[src/rtl/uart_pkg.sv]
// uart_pkg: widths shared by uart_rx, uart_tx and their FIFOs.
//   UART_DATA_WIDTH : default byte width for the UART datapath
//   cnt_width()     : bits needed to hold an occupancy of 0..depth
package uart_pkg;

  localparam int UART_DATA_WIDTH = 8;

  // Occupancy counters must represent DEPTH itself, hence depth+1.
  function automatic int cnt_width(input int depth);
    return $clog2(depth + 1);
  endfunction

endpackage

[src/rtl/uart_rx_fifo_if.sv]
// uart_rx_fifo_if: valid/ready byte stream.
//   data  : payload, driven by master
//   valid : payload present, driven by master
//   ready : sink accepts this cycle, driven by slave
interface uart_rx_fifo_if
  import uart_pkg::*;
#(
  parameter int DATA_WIDTH = UART_DATA_WIDTH
);
  logic [DATA_WIDTH-1:0] data;
  logic                  valid;
  logic                  ready;

  modport master (output data, output valid, input ready);
  modport slave  (input data, input valid, output ready);
endinterface

[src/rtl/uart_fifo_mem.sv]
// uart_fifo_mem: simple dual-port register array.
//   clk   : write clock
//   we    : write enable
//   waddr : write address
//   wdata : write data
//   raddr : read address (asynchronous read)
//   rdata : mem[raddr]
// Storage is deliberately not reset.
module uart_fifo_mem #(
  parameter int DATA_WIDTH = 8,
  parameter int DEPTH      = 16,
  localparam int AW        = $clog2(DEPTH)
) (
  input  logic                  clk,
  input  logic                  we,
  input  logic [AW-1:0]         waddr,
  input  logic [DATA_WIDTH-1:0] wdata,
  input  logic [AW-1:0]         raddr,
  output logic [DATA_WIDTH-1:0] rdata
);

  logic [DEPTH-1:0][DATA_WIDTH-1:0] mem;

  always_ff @(posedge clk)
    if (we) mem[waddr] <= wdata;

  assign rdata = mem[raddr];

endmodule

[src/rtl/uart_rx_fifo.sv]
// uart_rx_fifo: first-word-fall-through elastic buffer behind uart_rx.
//   clk      : system clock
//   rstn     : asynchronous active-low reset
//   flush    : synchronous clear of contents and flags
//   in_if    : byte stream from uart_rx (slave side, drives ready)
//   out_if   : byte stream to consumer (master side, head of FIFO)
//   count    : occupancy 0..DEPTH
//   rts_n    : flow control to remote, high = stop sending (hysteresis)
//   overflow : sticky, push attempted while full
module uart_rx_fifo
  import uart_pkg::*;
#(
  parameter int DATA_WIDTH        = UART_DATA_WIDTH,
  parameter int DEPTH             = 16,
  parameter int RTS_ASSERT_LEVEL  = 12,
  parameter int RTS_RELEASE_LEVEL = 4
) (
  input  logic                          clk,
  input  logic                          rstn,
  input  logic                          flush,
  uart_rx_fifo_if.slave                 in_if,
  uart_rx_fifo_if.master                out_if,
  output logic [cnt_width(DEPTH)-1:0]   count,
  output logic                          rts_n,
  output logic                          overflow
);

  localparam int AW = $clog2(DEPTH);
  localparam int CW = cnt_width(DEPTH);
  localparam logic [CW-1:0] FULL_CNT = CW'(DEPTH);
  localparam logic [CW-1:0] RTS_HI   = CW'(RTS_ASSERT_LEVEL);
  localparam logic [CW-1:0] RTS_LO   = CW'(RTS_RELEASE_LEVEL);

  logic [AW-1:0] wr_ptr, rd_ptr;
  logic [CW-1:0] cnt_nxt;
  logic          full, empty, push, pop, rts_nxt;

  // Handshake flags come only from registered count: no valid->ready path.
  assign full         = (count == FULL_CNT);
  assign empty        = (count == '0);
  assign in_if.ready  = !full;
  assign out_if.valid = !empty;

  assign push = in_if.valid && !full;
  assign pop  = out_if.ready && !empty;

  always_comb begin
    cnt_nxt = count;
    if (push && !pop)      cnt_nxt = count + CW'(1);
    else if (pop && !push) cnt_nxt = count - CW'(1);
  end

  // Hysteresis on the post-update occupancy so rts_n reacts the same cycle
  // the threshold is crossed, not one cycle later.
  always_comb begin
    rts_nxt = rts_n;
    if (cnt_nxt >= RTS_HI)      rts_nxt = 1'b1;
    else if (cnt_nxt <= RTS_LO) rts_nxt = 1'b0;
  end

  always_ff @(posedge clk or negedge rstn) begin
    if (!rstn) begin
      wr_ptr   <= '0;
      rd_ptr   <= '0;
      count    <= '0;
      rts_n    <= 1'b0;
      overflow <= 1'b0;
    end else if (flush) begin
      wr_ptr   <= '0;
      rd_ptr   <= '0;
      count    <= '0;
      rts_n    <= 1'b0;
      overflow <= 1'b0;
    end else begin
      if (push) wr_ptr <= wr_ptr + AW'(1);
      if (pop)  rd_ptr <= rd_ptr + AW'(1);
      count <= cnt_nxt;
      rts_n <= rts_nxt;
      // uart_rx holds the byte under backpressure; the flag only warns
      // software that the line is outrunning the consumer.
      if (in_if.valid && full) overflow <= 1'b1;
    end
  end

  uart_fifo_mem #(
    .DATA_WIDTH (DATA_WIDTH),
    .DEPTH      (DEPTH)
  ) u_mem (
    .clk   (clk),
    .we    (push && !flush),
    .waddr (wr_ptr),
    .wdata (in_if.data),
    .raddr (rd_ptr),
    .rdata (out_if.data)
  );

endmodule

[src/flat_wrapper.sv]
// flat-port wrapper written by rule: the top's interface ports become plain ports
module uart_rx_fifo_flat import uart_pkg::*;
#(
  parameter int DATA_WIDTH        = UART_DATA_WIDTH,
  parameter int DEPTH             = 16,
  parameter int RTS_ASSERT_LEVEL  = 12,
  parameter int RTS_RELEASE_LEVEL = 4
)
  (clk, rstn, flush, count, rts_n, overflow, in_if_data, in_if_valid, in_if_ready, out_if_data, out_if_valid, out_if_ready);
  uart_rx_fifo_if #(.DATA_WIDTH(DATA_WIDTH)) in_if_i ();
  uart_rx_fifo_if #(.DATA_WIDTH(DATA_WIDTH)) out_if_i ();
  input  logic clk;
  input  logic rstn;
  input  logic flush;
  output logic [cnt_width(DEPTH)-1:0] count;
  output logic rts_n;
  output logic overflow;
  input wire logic [$bits(in_if_i.data)-1:0] in_if_data;
  input wire logic [$bits(in_if_i.valid)-1:0] in_if_valid;
  output wire logic [$bits(in_if_i.ready)-1:0] in_if_ready;
  output wire logic [$bits(out_if_i.data)-1:0] out_if_data;
  output wire logic [$bits(out_if_i.valid)-1:0] out_if_valid;
  input wire logic [$bits(out_if_i.ready)-1:0] out_if_ready;
  assign in_if_i.data = in_if_data;
  assign in_if_i.valid = in_if_valid;
  assign in_if_ready = in_if_i.ready;
  assign out_if_data = out_if_i.data;
  assign out_if_valid = out_if_i.valid;
  assign out_if_i.ready = out_if_ready;
  uart_rx_fifo #(.DATA_WIDTH(DATA_WIDTH), .DEPTH(DEPTH), .RTS_ASSERT_LEVEL(RTS_ASSERT_LEVEL), .RTS_RELEASE_LEVEL(RTS_RELEASE_LEVEL)) u_core (.clk(clk), .rstn(rstn), .flush(flush), .in_if(in_if_i), .out_if(out_if_i), .count(count), .rts_n(rts_n), .overflow(overflow));
endmodule
[config.mk]
export PLATFORM = ihp-sg13g2
export DESIGN_NAME = uart_rx_fifo_flat
export DESIGN_NICKNAME = d
export VERILOG_FILES = /design/src/rtl/uart_pkg.sv /design/src/rtl/uart_rx_fifo_if.sv /design/src/rtl/uart_fifo_mem.sv /design/src/rtl/uart_rx_fifo.sv /design/src/flat_wrapper.sv
export SDC_FILE = /design/constraint.sdc
export NUM_CORES = 1
export LEC_CHECK = 0
export BUFFER_PORTS_ARGS = -buffer_cell sg13g2_buf_2
export CAP_MARGIN = 30
export CORE_ASPECT_RATIO = 2
export CORE_MARGIN = 25
export CORE_UTILIZATION = 42
export DETAILED_ROUTE_END_ITERATION = 10
export MAX_ROUTING_LAYER = Metal4
export PLACE_DENSITY = 0.62
export SLEW_MARGIN = 40
export SYNTH_ARGS = -nofsm -noshare
export SYNTH_HDL_FRONTEND = slang
export SYNTH_SLANG_ARGS = --single-unit
[constraint.sdc]
create_clock -name clk -period 3.6 [get_ports clk]
set_input_delay 1.08 -clock clk [delete_from_list [all_inputs] [get_ports clk]]
set_output_delay 1.08 -clock clk [all_outputs]
set_load 0.005 [all_outputs]
==> results of run 1 <==
worst min-delay path by stage:
stage	startpoint	endpoint	slack [ns]	depth (start not counted)
global placement	u_core.overflow	u_core.overflow	0.29	2
finish	u_core.overflow	u_core.overflow	0.29	2
detailed placement	u_core.overflow	u_core.overflow	0.29	2
CTS	u_core.overflow	u_core.overflow	0.30	2
global route	u_core.u_mem.mem[20]	u_core.u_mem.mem[20]	0.33	1
floorplan	u_core.overflow	u_core.overflow	0.28	2
critical path, cell delays in order, from the launching register on:
cell and delay, ns:
dfrbpq_1 0.23, buf_1 0.37, buf_1 0.30, mux4_1 0.21, mux4_1 0.21, buf_2 0.09
per-layer routing:
| layer | up-vias | wire length [um] |
|---|---|---|
| Metal3 | 116 | 8690 |
| Metal4 | 0 | 1380 |
| Metal5 | - | 0 |
| Metal1 | 2295 | - |
| Metal2 | 2023 | 13300 |
layout make-up:
cell class / instances / area [sq um]
Clock inverter: 15 / 81.6
Clock buffer: 49 / 1500
Inverter: 11 / 61.7
Multi-Input combinational cell: 296 / 5070
Tie cell: 128 / 929
Timing Repair Buffer: 89 / 702
Fill cell: 1645 / 15000
Sequential cell: 143 / 7010
cells by family after synthesis:
| family | count (synthesis) |
|---|---|
| multiplexers | 171 |
| flip-flops | 143 |
| XOR/XNOR | 8 |
| AO/OA/AOI/OAI | 26 |
| other | 1 |
| AND/OR/NAND/NOR | 91 |
| buffers and inverters | 67 |
cells in the mapped netlist:
cell,count,area share
dfrbpq_1,143,0.54
mux2_1,136,0.19
mux4_1,35,0.10
nor2_1,24,0.013
buf_4,19,0.021
buf_1,13,0.0073
o21ai_1,12,0.0084
nand3_1,11,0.0077
buf_8,10,0.018
inv_1,10,0.0042
nand2_1,9,0.0050
a21oi_1,7,0.0049
dlygate4sd2_1,7,0.0078
a221oi_1,6,0.0067
buf_2,6,0.0042
nand2b_1,6,0.0042
nand4_1,6,0.0050
nor2b_1,6,0.0042
nor3_1,5,0.0035
nor4_2,5,0.0084
or2_1,5,0.0035
xnor2_1,5,0.0056
and2_1,3,0.0021
nor4_1,3,0.0025
xor2_1,3,0.0034
nand3b_1,2,0.0020
a21oi_2,1,0.0011
and3_1,1,0.00098
buf_16,1,0.0035
inv_2,1,0.00056
nand2_2,1,0.00084
nand2b_2,1,0.0011
or2_2,1,0.00084
or3_1,1,0.00098
or4_1,1,0.0011
tiehi,1,0.00056
power by group through the flow:
stage / Sequential [uW] / Clock [uW] / Combinational (uW)
after floorplan: 2360 / 0 / 238
after CTS: 2360 / 1930 / 301
final: 2360 / 1910 / 299
after global placement: 2380 / 0 / 297
after global routing: 2370 / 2010 / 328
after detailed placement: 2380 / 0 / 299
per-stage QoR:
step | cell area, sq um | util | worst slack (ns) | cells | hold WS (ns)
6_report | 15300 | 0.506 | 0.743 | 731 | 0.291
5_1_grt | 15300 | 0.506 | 0.565 | 731 | 0.326
4_1_cts | 15300 | 0.506 | 0.677 | 731 | 0.297
3_5_place_dp | 13800 | 0.454 | 0.927 | 667 | 0.292
3_3_place_gp | 13800 | 0.454 | 0.967 | 667 | 0.288
2_1_floorplan | 13900 | - | 1.54 | 634 | 0.277
registers in the layout, indices dropped and copies added, names as in the netlist:
name,cells
u_core.count,5
u_core.overflow,1
u_core.rd_ptr,4
u_core.rts_n,1
u_core.u_mem.mem,128
u_core.wr_ptr,4
==> key figures, run 1 <==
Floorplanning
  • Tapcell count: 0
  • Chip height: 298 um
  • Core ar.: 30300 sq um
  • Row cnt: 65
  • Die width: 174 um
  • Initial Utilization: 0.427
  • IO Pins: 30
  • Die area: 51900 sq um

Global routing
  • Metal4 Track Usage GR: 0.00450
  • Total gr overflow: 0
  • Total track usage: 0.0859
  • Vias in the first global route: 4740
  • Largest net degree at the start of global routing: 17
  • Initial antenna violation count: 0
  • First-pass GRT wire length: 35800 um
  • Grt Metal2 use: 0.171
  • Metal3 Usage GRT: 0.0827
  • Most utilized layer in the global route result: Metal2

Synthesis
  • Post-synthesis compound-gate area fraction: 0.0212
  • Syn Std Cell Area: 12900 sq um
  • YS warnings: 1
  • Mux cell area share after synthesis: 0.294
  • Register area share after synthesis: 0.541
  • Yosys cell types: 36
  • Largest family of logic cells by synthesized area: multiplexers
  • Simple-Gate Fraction of Synth Area: 0.0675
  • Mapped Cells: 507
  • Syn_area_per_cell: 25.5 sq um
  • #FFs+latches synth: 143
  • Xor/xnor share of the synthesized area: 0.00897

Final layout
  • Area growth from synthesis to layout: 18.6%
  • Most frequent cells in the layout: dfrbpq_1 (143), mux2_1 (136), tiehi (128), buf_1 (58), mux4_1 (35)
  • Antenna cells: 0
  • Layout net count: 731
  • Most common cell after layout, fill and taps aside: dfrbpq_1
  • Share of layout cells above drive strength 1: 0.123

Critical path
  • Setup crit start: u_core.rd_ptr[0]
  • Reg-to-reg endpoint: u_core.u_mem.mem[113]
  • CP Data Required Time: 2.52 ns
  • R2R cell count: 7
  • CP startpoint kind: flop
  • Worst Setup EP: out_if_data[5]
  • R2R Path Start: u_core.count[2]
  • CP max FO: 8
  • Crit path capture type: primary output
  • Crit Path Class: flop to primary output
  • Setup slack, reg-to-reg: 1.75 ns
  • Data arrival time of the worst path: 1.78 ns

CTS
  • Total setup buffers inserted after CTS: 0
  • Post-CTS sizing: 0
  • Clock transition at path regs: 0.02 ns
  • Clock sink total: 143
  • Later-pin clock latency in the skew report: 0.37 ns
  • CTS Hold Bufs: 0
  • Clock Path Buffers: 3
  • Root buffer cell: buf_8
  • Num CTS Buffers: 49
  • CTS tree: done
  • H-tree depth: 5

Power and ir drop
  • Total power: 4570 uW
  • Leakage power: 1.03 uW
  • Clock share of power: 0.418
  • Net Sw Frac: 0.164
  • Sequential Power Share: 0.517
  • Comb power frac: 0.065
  • Pwr/cell area: 298 nW/um^2
  • P_int: 3820 uW
  • Total net switching power: 749 uW
  • Peak supply drop: 0.00732 V

Route
  • Via Count: 4434
  • Vias per cell: 6.07
  • Drt wl/cell: 32.0 um
  • DRC Markers: 0
  • Detail Route Antenna Nets: 0
  • Iteration-0 DRC Markers: 266
  • Routed wire length: 23400 um
  • DR pass1 iterations: 4

Timing
  • RSZ-0062 raised after global routing: false
  • Max-fanout violation count: 1
  • Relative slew slack: 0.726
  • Count of final setup violators: 0
  • Max Slew Vio Count: 0
  • Post-layout min period: 2.86 ns
  • Fin crit share: 0.794
  • Fmax: 350 MHz
  • Slew @ Worst Pin: 0.688 ns
  • Clk_skew: 0.00813 ns
  • Fin. Hold Viols: 0
  • Setup TNS: 0 ns

Flow run
  • Number of max-cap violations: 0

Place
  • GPL Wtd Cong: 0.571
  • Hpwl dp: 17500 um
  • Port buffer count: 29

Outcome
  • Failing checks: fanout limit
  • Outcome: complete, but fails checks

Min path
  • Hold Path Class: flop to flop
No activity file was read; power rests on OpenSTA's default activity.
==> inputs of run 2 (changes only) <==
==> constraint.sdc (replaced) <==
create_clock -name clk -period 2.7 [get_ports clk]
set_input_delay 0.81 -clock clk [delete_from_list [all_inputs] [get_ports clk]]
set_output_delay 0.81 -clock clk [all_outputs]
set_load 0.005 [all_outputs]
==> key figures, run 2 (same netlist as run 1, synthesis figures left out) <==
CTS
  • Total setup buffers inserted after CTS: 0
  • Root buffer cell: buf_8
  • Clock sink total: 143
  • CTS Hold Bufs: 0
  • Clock transition at path regs: 0.02 ns
  • Later-pin clock latency in the skew report: 0.37 ns
  • H-tree depth: 5
  • CTS tree: done
  • Post-CTS sizing: 0
  • Num CTS Buffers: 49
  • Clock Path Buffers: 3

Timing
  • Slew @ Worst Pin: 0.394 ns
  • Relative slew slack: 0.843
  • Count of final setup violators: 0
  • Setup TNS: 0 ns
  • Max Slew Vio Count: 0
  • RSZ-0062 raised after global routing: false
  • Max-fanout violation count: 1
  • Clk_skew: 0.00636 ns
  • Fin. Hold Viols: 0
  • Fmax: 404 MHz
  • Fin crit share: 0.917
  • Post-layout min period: 2.48 ns

Global routing
  • Total track usage: 0.0857
  • Vias in the first global route: 4733
  • Initial antenna violation count: 0
  • First-pass GRT wire length: 35900 um
  • Largest net degree at the start of global routing: 17
  • Total gr overflow: 0

Route
  • Metal4 routed WL: 843 um
  • Iteration-0 DRC Markers: 202
  • Drt wl/cell: 31.7 um
  • DRC Markers: 0
  • DR pass1 iterations: 4
  • Via Count: 4529
  • Routed wire length: 23400 um
  • DRT Metal2 WL: 13900 um
  • Detail Route Antenna Nets: 0
  • Vias per cell: 6.14
  • Metal3 wire len: 8670 um

Place
  • GPL Wtd Cong: 0.582
  • Port buffer count: 29
  • Hpwl dp: 17300 um

Min path
  • Hold Path Class: flop to flop

Floorplanning
  • Row cnt: 65
  • Initial Utilization: 0.427
  • Core ar.: 30300 sq um
  • Die area: 51900 sq um
  • Die width: 174 um
  • Tapcell count: 0
  • Chip height: 298 um
  • IO Pins: 30

Critical path
  • Data arrival time of the worst path: 1.67 ns
  • CP delay by family, top: buffers and inverters
  • Cell Chain, Critical Path: buf_1, mux2_1, a221oi_1, or2_1, a221oi_1, buf_2
  • Crit path capture type: primary output
  • Crit Path Class: flop to primary output
  • Slowest cell on the critical path: buf_1
  • CP max FO: 6
  • Max incr delay on CP: 0.29 ns
  • CP Data Required Time: 1.89 ns
  • CP most frequent cell: a221oi_1
  • CP startpoint kind: flop
  • Worst Path Buf+Inv: 2

Flow run
  • Number of max-cap violations: 0

Outcome
  • Outcome: complete, but fails checks
  • Failing checks: fanout limit

Final layout
  • Register with the most flip-flops: u_core.u_mem.mem
  • Antenna cells: 0
  • Area growth from synthesis to layout: 19.0%
  • Most common cell after layout, fill and taps aside: dfrbpq_1
  • Layout net count: 738
  • Max FFs per register: 128
  • Biggest regs: u_core.u_mem.mem: 128 flops, u_core.count: 5 flops
  • Share of layout cells above drive strength 1: 0.126
  • Fin util: 0.508
  • Most frequent cells in the layout: dfrbpq_1 (143), mux2_1 (136), tiehi (128), buf_1 (62), mux4_1 (35)

Power and ir drop
  • Leakage power: 1.03 uW
  • Pwr/cell area: 396 nW/um^2
  • Peak supply drop: 0.00567 V
run 2: changes by cell type in the layout (fill, tap and decap cells not counted):
cell   before  now
buf_2      31   34
buf_1      58   62
run 2: cell type report:
cell class / instances / area (sq um)
clock inverters: 15 / 81.6
fillers: 1656 / 14900
clock buffers: 49 / 1500
inverters: 11 / 61.7
tie cells: 128 / 929
repair buffers: 96 / 758
multi-input cells: 296 / 5070
flip-flops and latches: 143 / 7010
run 2: worst reg2reg max path: stages, from the launching register on:
cell and delay, ns:
dfrbpq_1 0.25, nor4_2 0.10, a21oi_2 0.16, nand2b_2 0.10
buf_1 0.17, nor2b_1 0.31, buf_1 0.32, mux2_1 0.22
run 2: metal layers:
| metal | part of all wire | up-vias | track usage |
|---|---|---|---|
| Metal1 | - | 2314 | - |
| Metal2 | 0.59 | 2079 | 0.177 |
| Metal3 | 0.37 | 136 | 0.0812 |
| Metal4 | 0.036 | 0 | 0 |
| Metal5 | 0 | - | - |
run 2: final timing paths:
check	startpoint	endpoint	slack, ns	cells after the start
setup / recovery	u_core.rd_ptr[2]	out_if_data[0]	0.22	6
hold / removal	u_core.overflow	u_core.overflow	0.30	2
setup reg to reg	u_core.count[0]	u_core.u_mem.mem[96]	0.95	7
hold reg to reg	u_core.overflow	u_core.overflow	0.30	2
max in group asynchronous	rstn	u_core.rd_ptr[0]	1.69	2
min in group asynchronous	rstn	u_core.rts_n	0.68	1
run 2: power breakdown:
part	switching [uW]	internal, uW
Clock	771	1770
Combinational	165	235
Sequential	64.3	3090
run 2: metrics by stage:
| step | instances | hold slack, ns | area (sq um) | worst slack [ns] | total power [uW] |
|---|---|---|---|---|---|
| 3_3_place_gp | 674 | 0.288 | 13800 | 0.422 | 3560 |
| 6_report | 738 | 0.301 | 15400 | 0.223 | 6090 |
| 4_1_cts | 738 | 0.305 | 15400 | 0.172 | 6130 |
| 2_1_floorplan | 634 | 0.277 | 13900 | 0.912 | 3460 |
| 3_5_place_dp | 674 | 0.297 | 13800 | 0.375 | 3570 |
| 5_1_grt | 738 | 0.324 | 15400 | 0.0794 | 6270 |
